<file path="src/rtl/tt_pkg.sv">
// Shared types and helpers for the truth-table checker and its minterm sequencer.
package tt_pkg;

  typedef enum logic [1:0] {
    ST_IDLE   = 2'd0,
    ST_DRIVE  = 2'd1,
    ST_SAMPLE = 2'd2,
    ST_DONE   = 2'd3
  } state_t;

  localparam int MAX_N = 4;

  function automatic int minterms(input int n);
    return 1 << n;
  endfunction

endpackage

</file>
<file path="src/rtl/minterm_sequencer.sv">
// Walks the minterm index and times how long each minterm is held before it is sampled.
module minterm_sequencer
  import tt_pkg::*;
#(
  parameter int N      = 2,
  parameter int SETTLE = 1
) (
  input  logic         i_clk,
  input  logic         i_rst_n,
  input  logic         i_clear,
  input  logic         i_drive,
  input  logic         i_advance,
  output logic [N-1:0] o_stim,
  output logic         o_sample_go,
  output logic         o_last
);

  localparam logic [3:0] SETTLE_LAST = 4'(SETTLE - 1);

  logic [N-1:0] r_stim;
  logic [3:0]   r_settle;

  always_ff @(posedge i_clk or negedge i_rst_n) begin
    if (!i_rst_n) begin
      r_stim   <= '0;
      r_settle <= '0;
    end else if (i_clear) begin
      r_stim   <= '0;
      r_settle <= '0;
    end else if (i_advance) begin
      r_stim   <= r_stim + 1'b1;
      r_settle <= '0;
    end else if (i_drive) begin
      r_settle <= r_settle + 4'd1;
    end
  end

  assign o_stim      = r_stim;
  assign o_sample_go = i_drive && (r_settle == SETTLE_LAST);
  assign o_last      = (r_stim == {N{1'b1}});

endmodule

</file>
<file path="config.mk">
export PLATFORM = ihp-sg13g2
export DESIGN_NAME = minterm_sequencer
export DESIGN_NICKNAME = d
export VERILOG_FILES = /design/src/rtl/tt_pkg.sv /design/src/rtl/minterm_sequencer.sv
export SDC_FILE = /design/constraint.sdc
export NUM_CORES = 1
export LEC_CHECK = 0
export ABC_CLOCK_PERIOD_IN_PS = 900
export BUFFER_PORTS_ARGS = -buffer_cell sg13g2_buf_2
export CORE_AREA = 18 18 81 84
export DETAILED_ROUTE_END_ITERATION = 16
export DIE_AREA = 0 0 99 102
export GPL_TIMING_DRIVEN = 0
export PLACE_DENSITY_LB_ADDON = 0.12
export SYNTH_ARGS = -nofsm -noshare
export SYNTH_HDL_FRONTEND = slang
export SYNTH_SLANG_ARGS = --single-unit
</file>
<file path="constraint.sdc">
create_clock -name i_clk -period 0.9 [get_ports i_clk]
set_input_delay 0.09 -clock i_clk [delete_from_list [all_inputs] [get_ports i_clk]]
set_output_delay 0.09 -clock i_clk [all_outputs]
set_load 0.02 [all_outputs]
</file>
# Word level (Yosys, flattened, before mapping)
# Index checks and enable logic that the tools add are counted.
# totals
reg_bits	6
latch_bits	0
mem_bits_rw	0
rom_bits	0
inputBits	5
output_inout_bits	4
memories	0
# op_classes
add_sub_neg	2
mul	0
div	0
magnitude_cmp	0
n_eq_ne	1
shifts	0
mux	5
n_bitwise	0
reduce_logical	4
# ops
op	count
$mux W4	3
$add A4 B1 Y4 const B	1
$logic_not A4 Y1	1
$mux W2	2
$reduce_bool A3 Y1	1
$add A2 B1 Y2 const B	1
$eq A2 B2 Y1 const B	1
$reduce_bool A2 Y1	1
$logic_and A1 B1 Y1	1

# Logic depth before layout (Yosys ltp)
# Gate-level depths: netlist of the first run.
# depth
depth_word	4
depth_mapped	3
depth_no_buf	3

# Worst setup path after synthesis of the first run
# OpenSTA, ideal clock, no wires.
# synth_path
kind	reg-to-output
from	register r_settle[3]
to	output o_sample_go
arrival_ns	0.543
required_time_ns	0.810
path_slack_ns	0.267
path_stages_with_launch	3
path_cell_list	dfrbpq_1 nand2b_1 nor4_1
# synth_via
elab_chain_cells	2
# synth_lines
item	line	source
from (decl)	minterm_sequencer.sv:21	logic [3:0] r_settle;
from (signal assigned)	minterm_sequencer.sv:34	r_settle <= r_settle + 4'd1;
$logic_not A4 Y1	minterm_sequencer.sv:39	assign o_sample_go = i_drive && (r_settle == SETTLE_LAST);
$logic_and A1 B1 Y1	minterm_sequencer.sv:39	
to (decl)	minterm_sequencer.sv:14	output logic o_sample_go,
# No other way between the ends.

# Worst setup path in the final report of the first run
# Ends and elaborated chain as after synthesis.

==> results of run 1 <==
[worst reg2reg max path, delay by kind of cell, from the launching register on]
family	cells	stage delay [ns]
xor+xnor	1	0.14
flops	1	0.22
simple gates	2	0.20
[routing by layer]
| metal | track usage | part of all wire | vias up | wire length, um |
|---|---|---|---|---|
| Metal1 | - | - | 112 | - |
| Metal2 | 0.0306 | 0.45 | 82 | 384 |
| Metal3 | 0.0264 | 0.54 | 0 | 459 |
| Metal4 | 0 | 0 | 0 | 0 |
| Metal5 | 0 | 0 | - | 0 |
[logic make-up (layout without fill, tap and decap cells)]
logic type,Yosys count,in the layout
simple gates,13,13
xor+xnor,6,6
flops,6,6
buf+inv,0,11
[final cells by class]
cell class / instances / area (sq um)
clock buffer: 3 / 27.2
fill: 300 / 3410
multi-input combinational: 19 / 209
sequential: 6 / 294
timing repair buffer: 8 / 72.6
[per-stage QoR]
step | cells | hold WS, ns | area, sq um | setup WS (ns) | utilization
finish | 36 | 0.110 | 602 | 0.155 | 0.150
global route | 36 | 0.106 | 602 | 0.0928 | 0.150
CTS | 36 | 0.110 | 602 | 0.139 | 0.150
detailed placement | 33 | 0.264 | 575 | 0.238 | 0.143
global placement | 33 | 0.260 | 575 | 0.236 | 0.143
floorplan | 25 | 0.146 | 503 | 0.267 | -
[registers in the layout (all words and copies together) (netlist names)]
name      count
o_stim        2
r_settle      4
[cells in the final DEF, fill, tap and decap left out, types with 2 or more instances in the layout]
cell type,count
nor2_1,2
nand2_1,2
xnor2_1,2
buf_2,11
dfrbpq_1,6
nor3_1,3
xor2_1,4
[power groups by stage]
stage                     Clock (mW)  Sequential [mW]  Combinational, mW
after floorplan                    0            0.388             0.0167
after global routing           0.142            0.381             0.0514
after detailed placement           0            0.385             0.0476
after global placement             0            0.384             0.0476
final                          0.122            0.380             0.0462
after CTS                      0.125            0.381             0.0479
[path summary, 6_finish.rpt]
path / depth (start not counted) / slack (ns) / start / end
setup / recovery: 3 / 0.15 / r_settle[3] / o_sample_go
hold / removal: 2 / 0.11 / i_clear / o_stim[0]
setup reg to reg: 3 / 0.23 / r_settle[1] / r_settle[3]
hold reg to reg: 2 / 0.35 / o_stim[0] / o_stim[0]
max in group asynchronous: 1 / 0.70 / i_rst_n / r_settle[3]
min in group asynchronous: 1 / 0.17 / i_rst_n / r_settle[0]
==> out/results.txt, run 1 <==
status -> completed
Final Hold Vio Count -> 0
root buffer cell -> buf_2
top post-synthesis cells by area -> dfrbpq_1, xor2_1, xnor2_1
simple-gate share of the synthesized area -> 0.242
hold-fix buffers at CTS -> 0
CP Data Required Time -> 0.81 ns
xor and xnor area share after synthesis -> 0.173
Slew Viols, Final -> 0
Pwr Total -> 0.549 mW
Resize count post-CTS -> 0
RSZ-0062 raised after global routing -> no
CP max FO -> 2
Syn Nets -> 30
Leak Pwr -> 213 nW
CTS buffer count -> 3
Pre-antenna DRT Iters -> 2
Combinational Power Share -> 0.084
share of the synthesized area in the top cell type -> 0.585
core area -> 4010 sq um
clk_skew -> 0.00170 ns
CP max stage delay -> 0.19 ns
relative slew slack -> 0.951
CTS Sinks -> 6
first-pass GRT wire length -> 1380 um
htree depth -> 1
IO Pins -> 9
GRT Total Usage -> 0.0142
net load switching power -> 0.0889 mW
P per Cell Area -> 911 nW/um^2
chip width -> 99 um
CTS tree -> done
largest net degree at the start of global routing -> 7
Synth top cells by count -> dfrbpq_1, xor2_1, nor3_1
DR WL/cell -> 23.4 um
via density per instance -> 5.39
sequential area share after synthesis -> 0.585
gr ovfl total -> 0
GP Congestion -> 0.502
WL final -> 844 um
clock slew at reported path FFs -> 0.04 ns
WP buf/inv -> 1
DIE HEIGHT -> 102 um
area leader, netlist -> dfrbpq_1
Finish-stage setup viols -> 0
peak supply drop -> 2.36 mV
DIE AREA -> 10100 sq um
Syn-to-layout area delta -> 19.9%
worst-margin pin slew -> 0.122 ns
fin crit share -> 0.828
via count -> 194
CP Capture Type -> output port
Syn Inst Count -> 25
Post-CTS Setup Bufs -> 0
n_taps -> 0
Clock Power Share -> 0.222
initial cell density of the core -> 0.125
drt first-iter violations -> 5
synth unique cells -> 12
average cell area after synthesis -> 20.1 sq um
slowest CP cell -> dfrbpq_1
crit path DAT -> 0.66 ns
layout net count -> 43
critical path type -> reg -> out
min-delay worst type -> in -> reg
initial antenna violation count -> 0
clock latency on the worst-skew pair -> 0.14 ns
setup TNS -> 0 ns
critical path's top delay family -> flip-flops
largest family of logic cells by synthesized area -> simple AND/OR/NAND/NOR gates
Antenna diodes -> 0
num rows -> 17
multiplexer share of the synthesized area -> 0
max-fanout violation count -> 0
post-synthesis register bit count -> 6
startpoint types -> flop
PortBufs -> 8
post-synthesis compound-gate area fraction -> 0
Remaining DRCs -> 0
worst-path cell chain -> nand2b_1, nor4_1, buf_2
Post-DRT Antenna Nets -> 0
buffer depth of the longest clock path -> 2
fmax -> 1340 MHz
Switching Share -> 0.162
mapped cell area -> 503 sq um
Main synth FF type -> dfrbpq_1
Final min period -> 0.745 ns
Pint -> 0.460 mW
vias in the first global route -> 232
sequential group share of total power -> 0.694
share of cells above drive strength 1 -> 0.333
most common cell in the netlist -> dfrbpq_1
Syn. warnings -> 1
MaxCap Viol Count -> 0
(Power assumes the default switching activity.)
==> run 2: changes to the inputs <==
ABC_AREA = 1   (was not set)
ABC_CLOCK_PERIOD_IN_PS = 800   (was 900)
clock period = 0.8 ns   (was 0.9 ns; I/O delays follow)
==> run 2 against run 1 <==
Compared with the run above: highest routed layer unchanged; final cell count up 33%; global-route usage rose by 0.23 points; sequential share of layout area fell by 4.4 points; utilization up 1.6 points; routed wire length up 19%; critical path type unchanged; synthesized cell count increased by 48%; count of clock-buffer cells in the layout unchanged; design area up 11%.
==> out/results.txt, run 2 <==
min-delay worst type -> in -> reg
CTS tree -> done
fmax -> 1350 MHz
chip width -> 99 um (unchanged)
Pwr Total -> 0.614 mW (+12%)
top post-synthesis cells by area -> dfrbpq_1, inv_1, nor3_1
Hold Slack -> 0.0740 ns (-0.0357 ns)
Pint -> 0.510 mW (+11%)
MaxCap Viol Count -> 0 (unchanged)
Slew Viols, Final -> 0 (unchanged)
FF-to-FF Start -> r_settle[1]
Placed Instances -> 45 (+36%)
mapped cell area -> 555 sq um (+10%)
Final Non-Filler Cells -> 48 (+33%)
largest net degree at the start of global routing -> 7 (unchanged)
startpoint types -> flop
drt first-iter violations -> 4 (-1)
Leak Pwr -> 209 nW (-2.0%)
Synth top cells by count -> inv_1, dfrbpq_1, nand2_1, nor3_1
Syn Inst Count -> 37 (+48%)
max reg flops -> 4 (unchanged)
CP max FO -> 2 (unchanged)
sequential area share after synthesis -> 0.529 (-0.0554)
fin crit share -> 0.926
worst hold path startpoint -> i_clear
share of the synthesized area in the top cell type -> 0.529 (-0.0554)
Syn Nets -> 42 (+40%)
clk_skew -> 0.000825 ns (-0.000879 ns)
Post-DRT Antenna Nets -> 0 (unchanged)
net load switching power -> 0.103 mW (+16%)
Final min period -> 0.741 ns
Antenna diodes -> 0 (unchanged)
peak supply drop -> 1.91 mV (-19%)
CTS Sinks -> 6 (unchanged)
commonest non-fill, non-tap cells in the layout -> buf_2, inv_1, dfrbpq_1
via density per instance -> 5.29 (-1.8%)
CP Capture Type -> output port
Final WS setup -> 0.0590 ns (-0.0959 ns)
core area -> 4010 sq um (unchanged)
post-synthesis register bit count -> 6 (unchanged)
Syn-to-layout area delta -> 19.9% (about the same)
average cell area after synthesis -> 15.0 sq um (-25%)
initial antenna violation count -> 0 (unchanged)
critical path's top delay family -> flip-flops
worst slack, placed -> 0.189 ns (-0.0496 ns)
setup TNS -> 0 ns (unchanged)
WL final -> 1000 um (+19%)
WP buf/inv -> 2 (+1)
Largest Register -> r_settle
half-perimeter wire length after placement -> 806 um
Clock Power Share -> 0.232 (+0.010)
relative slew slack -> 0.949 (-0.00191)
FF-to-FF setup slack -> 0.19 ns (-0.04 ns)
Reg2Reg Depth -> 4 (+1)
Final Hold Vio Count -> 0 (unchanged)
GRT Total Usage -> 0.0165 (+0.00229)
DIE HEIGHT -> 102 um (unchanged)
synth unique cells -> 12 (unchanged)
CP Data Required Time -> 0.72 ns (-0.09 ns)
Switching Share -> 0.168 (+0.00596)
Min-Delay Path Depth -> 2 (unchanged)
Main synth FF type -> dfrbpq_1
dpl cell area -> 628 sq um (+9.1%)
Finish-stage setup viols -> 0 (unchanged)
layout net count -> 55 (+28%)
Pre-antenna DRT Iters -> 2 (unchanged)
worst-margin pin slew -> 0.127 ns (+0.00480 ns)
buffer depth of the longest clock path -> 2 (unchanged)
CP max stage delay -> 0.19 ns (about the same)
critical path type -> reg -> out
most common cell in the netlist -> inv_1
Remaining DRCs -> 0 (unchanged)
crit path DAT -> 0.66 ns (about the same)
gr ovfl total -> 0 (unchanged)
first-pass GRT wire length -> 1670 um (+21%)
htree depth -> 1 (unchanged)
IO Pins -> 9 (unchanged)
Core Util, Final -> 0.166 (+0.0158)
Syn. warnings -> 1 (unchanged)
area leader, netlist -> dfrbpq_1
via count -> 254 (+31%)
RSZ-0062 raised after global routing -> no
clock latency on the worst-skew pair -> 0.14 ns (about the same)
worst flop-to-flop path endpoint -> r_settle[3]
P per Cell Area -> 922 nW/um^2 (+1.2%)
root buffer cell -> buf_2
vias in the first global route -> 302 (+30%)
sequential group share of total power -> 0.689 (-0.005)
Design Area, Final -> 666 sq um (+11%)
commonest non-fill, non-tap cell in the layout -> buf_2
DIE AREA -> 10100 sq um (unchanged)
num rows -> 17 (unchanged)
hold endpoint -> o_stim[1]
clock slew at reported path FFs -> 0.04 ns (about the same)
n_taps -> 0 (unchanged)
slowest CP cell -> dfrbpq_1
DR WL/cell -> 20.9 um (-11%)
worst-path cell chain -> inv_1, nand3_1, nor3_2, buf_2
Combinational Power Share -> 0.079 (-0.005)
max-fanout violation count -> 0 (unchanged)
hold-fix buffers at CTS -> 0 (unchanged)
share of cells above drive strength 1 -> 0.417 (+0.0833)
PortBufs -> 8 (unchanged)
status -> completed
GP Congestion -> 0.455 (-9.2%)
CTS buffer count -> 3 (unchanged)
initial cell density of the core -> 0.138 (+0.0131)
-- run 2: cell families after synthesis --
family                 share of synthesized area
buffers and inverters                     0.0784
AND/OR/NAND/NOR                            0.327
AO/OA/AOI/OAI                             0.0654
flip-flops                                 0.529
-- run 2: worst max path at each step --
stage                start           to  slack [ns]  depth (start not counted)
2_1_floorplan  r_settle[1]  o_sample_go        0.21                          3
3_3_place_gp   r_settle[0]  r_settle[3]        0.17                          3
3_5_place_dp   r_settle[0]  r_settle[3]        0.19                          4
4_1_cts        r_settle[0]  o_sample_go        0.02                          4
5_1_grt        r_settle[0]  o_sample_go       0.001                          4
6_report       r_settle[1]  o_sample_go        0.06                          4
-- run 2: cell type report --
cell class	instances	area, sq um
multi-input combinational	23	225
sequential	6	296
inverter	8	45.4
clock buffer	3	27.2
fill	301	3340
timing repair buffer	8	72.6
-- run 2: per-layer routing --
| metal | GRT usage | wire length [um] |
|---|---|---|
| Metal2 | 0.0367 | 471 |
| Metal3 | 0.0297 | 532 |
| Metal4 | 0 | 0 |
| Metal5 | 0 | 0 |
-- run 2: worst reg2reg max path, stage by stage, from the launching register on --
cell      delay, ns
dfrbpq_1       0.19
nand2_2        0.09
nor2_2         0.09
nor2_1         0.05
nor3_2         0.07
-- run 2: timing repair --
action | in CTS | in global routing
endpoints found under the setup margin | 0 | 1
resized for setup | 0 | 3
setup buffers | 0 | 0
-- run 2: power by group through the flow --
stage	Sequential (mW)	Clock [mW]	Combinational, mW
after CTS	0.422	0.149	0.0484
final	0.423	0.142	0.0484
after floorplan	0.430	0	0.0189
after global placement	0.427	0	0.0493
after global routing	0.424	0.162	0.0561
after detailed placement	0.427	0	0.0483
==> run 3: changes to the inputs <==
CTS_BUF_LIST = sg13g2_buf_16   (was not set)
==> run 3 against run 2 <==
Compared with the run above: combinational power about the same; utilization increased by 2.6 points; non-clock buffer count unchanged; count of clock-buffer cells in the layout unchanged; via count decreased by 2.0%; sequential power about the same; global-route usage increased by 0.073 points; first-iteration DRC count increased to 7.5 times the previous value.
==> out/results.txt, run 3 (synthesis results as in run 2) <==
status -> completed
critical path type -> reg -> out
Pwr Total -> 1.14 mW (+86%)
num rows -> 17 (unchanged)
RSZ-0062 raised after global routing -> no
half-perimeter wire length after placement -> 806 um (unchanged)
share of cells above drive strength 1 -> 0.375 (-0.0417)
CP Data Required Time -> 0.72 ns (about the same)
Min-Delay Path Depth -> 2 (unchanged)
DR WL/cell -> 21.4 um (+2.2%)
Resize count post-CTS -> 0 (unchanged)
FF-to-FF Start -> r_settle[0]
relative slew slack -> 0.949 (about the same)
n_taps -> 0 (unchanged)
Slew Viols, Final -> 0 (unchanged)
MaxCap Viol Count -> 0 (unchanged)
sequential group share of total power -> 0.372 (-0.317)
dpl cell area -> 628 sq um (unchanged)
Largest Register -> r_settle
hold endpoint -> o_stim[1]
chip width -> 99 um (unchanged)
setup TNS -> 0 ns (unchanged)
startpoint types -> flop
max reg flops -> 4 (unchanged)
Combinational Power Share -> 0.042 (-0.037)
drt first-iter violations -> 30 (+26)
WL final -> 1030 um (+2.2%)
PortBufs -> 8 (unchanged)
commonest non-fill, non-tap cells in the layout -> inv_1, buf_2, dfrbpq_1
fmax -> 1410 MHz (+4.2%)
CTS tree -> done
root buffer cell -> buf_16
GP Congestion -> 0.455 (unchanged)
gr ovfl total -> 0 (unchanged)
peak supply drop -> 5.85 mV (+210%)
buffer depth of the longest clock path -> 2 (unchanged)
clk_skew -> 0.000174 ns (-0.000651 ns)
vias in the first global route -> 303 (+0.33%)
initial cell density of the core -> 0.138 (unchanged)
hold-fix buffers at CTS -> 0 (unchanged)
min-delay worst type -> in -> reg
max-fanout violation count -> 0 (unchanged)
worst slack, placed -> 0.189 ns (unchanged)
Leak Pwr -> 206 nW (-1.4%)
Placed Instances -> 45 (unchanged)
Pint -> 0.982 mW (+92%)
Switching Share -> 0.139 (-0.0289)
worst hold path startpoint -> i_clear
FF-to-FF setup slack -> 0.18 ns (about the same)
Syn-to-layout area delta -> 38.9%
Final WS setup -> 0.0890 ns (+0.0300 ns)
largest net degree at the start of global routing -> 7 (unchanged)
htree depth -> 1 (unchanged)
crit path DAT -> 0.63 ns (-0.03 ns)
CP Capture Type -> output port
clock slew at reported path FFs -> 0.02 ns (-0.02 ns)
Filler cells -> 292 (-3.0%)
Reg2Reg Depth -> 4 (unchanged)
Post-CTS Setup Bufs -> 0 (unchanged)
worst flop-to-flop path endpoint -> r_settle[3]
initial antenna violation count -> 0 (unchanged)
Hold Slack -> 0.106 ns (+0.0317 ns)
CTS Sinks -> 6 (unchanged)
Final Non-Filler Cells -> 48 (unchanged)
Design Area, Final -> 771 sq um (+16%)
layout net count -> 55 (unchanged)
Antenna diodes -> 0 (unchanged)
GRT Total Usage -> 0.0172 (+0.000730)
first-pass GRT wire length -> 1700 um (+1.7%)
worst-margin pin slew -> 0.127 ns (+0.000573 ns)
Core Util, Final -> 0.192 (+0.0262)
via density per instance -> 5.19 (-2.0%)
core area -> 4010 sq um (unchanged)
DIE AREA -> 10100 sq um (unchanged)
Pre-antenna DRT Iters -> 2 (unchanged)
CP max FO -> 3 (+1)
Final Hold Vio Count -> 0 (unchanged)
fin crit share -> 0.889 (-0.0375)
P per Cell Area -> 1480 nW/um^2 (+61%)
IO Pins -> 9 (unchanged)
CTS buffer count -> 3 (unchanged)
Clock Power Share -> 0.586 (+0.354)
Remaining DRCs -> 0 (unchanged)
Final min period -> 0.711 ns (-0.0300 ns)
Post-DRT Antenna Nets -> 0 (unchanged)
net load switching power -> 0.159 mW (+54%)
clock latency on the worst-skew pair -> 0.12 ns (-0.02 ns)
DIE HEIGHT -> 102 um (unchanged)
via count -> 249 (-2.0%)
Finish-stage setup viols -> 0 (unchanged)
## run 3: cell count changes in the layout (fill, tap and decap cells not counted)
cell,delta
buf_16,+3
buf_2,-3
dfrbpq_1,+1
dfrbpq_2,-1
inv_1,+1
inv_2,-1
## run 3: worst max-delay path by stage
| stage | start | endpoint | cells past startpoint |
|---|---|---|---|
| 3_5_place_dp | r_settle[0] | r_settle[3] | 4 |
| 5_1_grt | r_settle[0] | o_sample_go | 4 |
| 6_report | r_settle[0] | o_sample_go | 4 |
| 2_1_floorplan | r_settle[1] | o_sample_go | 3 |
| 4_1_cts | r_settle[0] | o_sample_go | 4 |
| 3_3_place_gp | r_settle[0] | r_settle[3] | 3 |
## run 3: power by group through the flow
stage / logic (mW) / registers, mW / clock network, mW
floorplan: 0.0189 / 0.430 / 0
global placement: 0.0493 / 0.427 / 0
detailed placement: 0.0483 / 0.427 / 0
CTS: 0.0484 / 0.425 / 0.675
global route: 0.0561 / 0.426 / 0.689
finish: 0.0484 / 0.424 / 0.668
## run 3: final cells by class
type | instances | area [sq um] | area share
Inverter | 8 | 43.5 | 0.0565
Timing Repair Buffer | 8 | 72.6 | 0.0941
Sequential cell | 6 | 294 | 0.381
Clock buffer | 3 | 136 | 0.176
Multi-Input combinational cell | 23 | 225 | 0.292
## run 3: routing by layer
layer,track usage,part of all wire,wire length [um]
Metal4,0,0,0
Metal2,0.0386,0.47,486
Metal5,0,0,0
Metal3,0.0308,0.53,539
## run 3: critical path, cell delays in order (launching register included)
cell	delay [ns]
dfrbpq_1	0.19
inv_1	0.05
nand3_1	0.09
nor3_2	0.08
buf_2	0.11
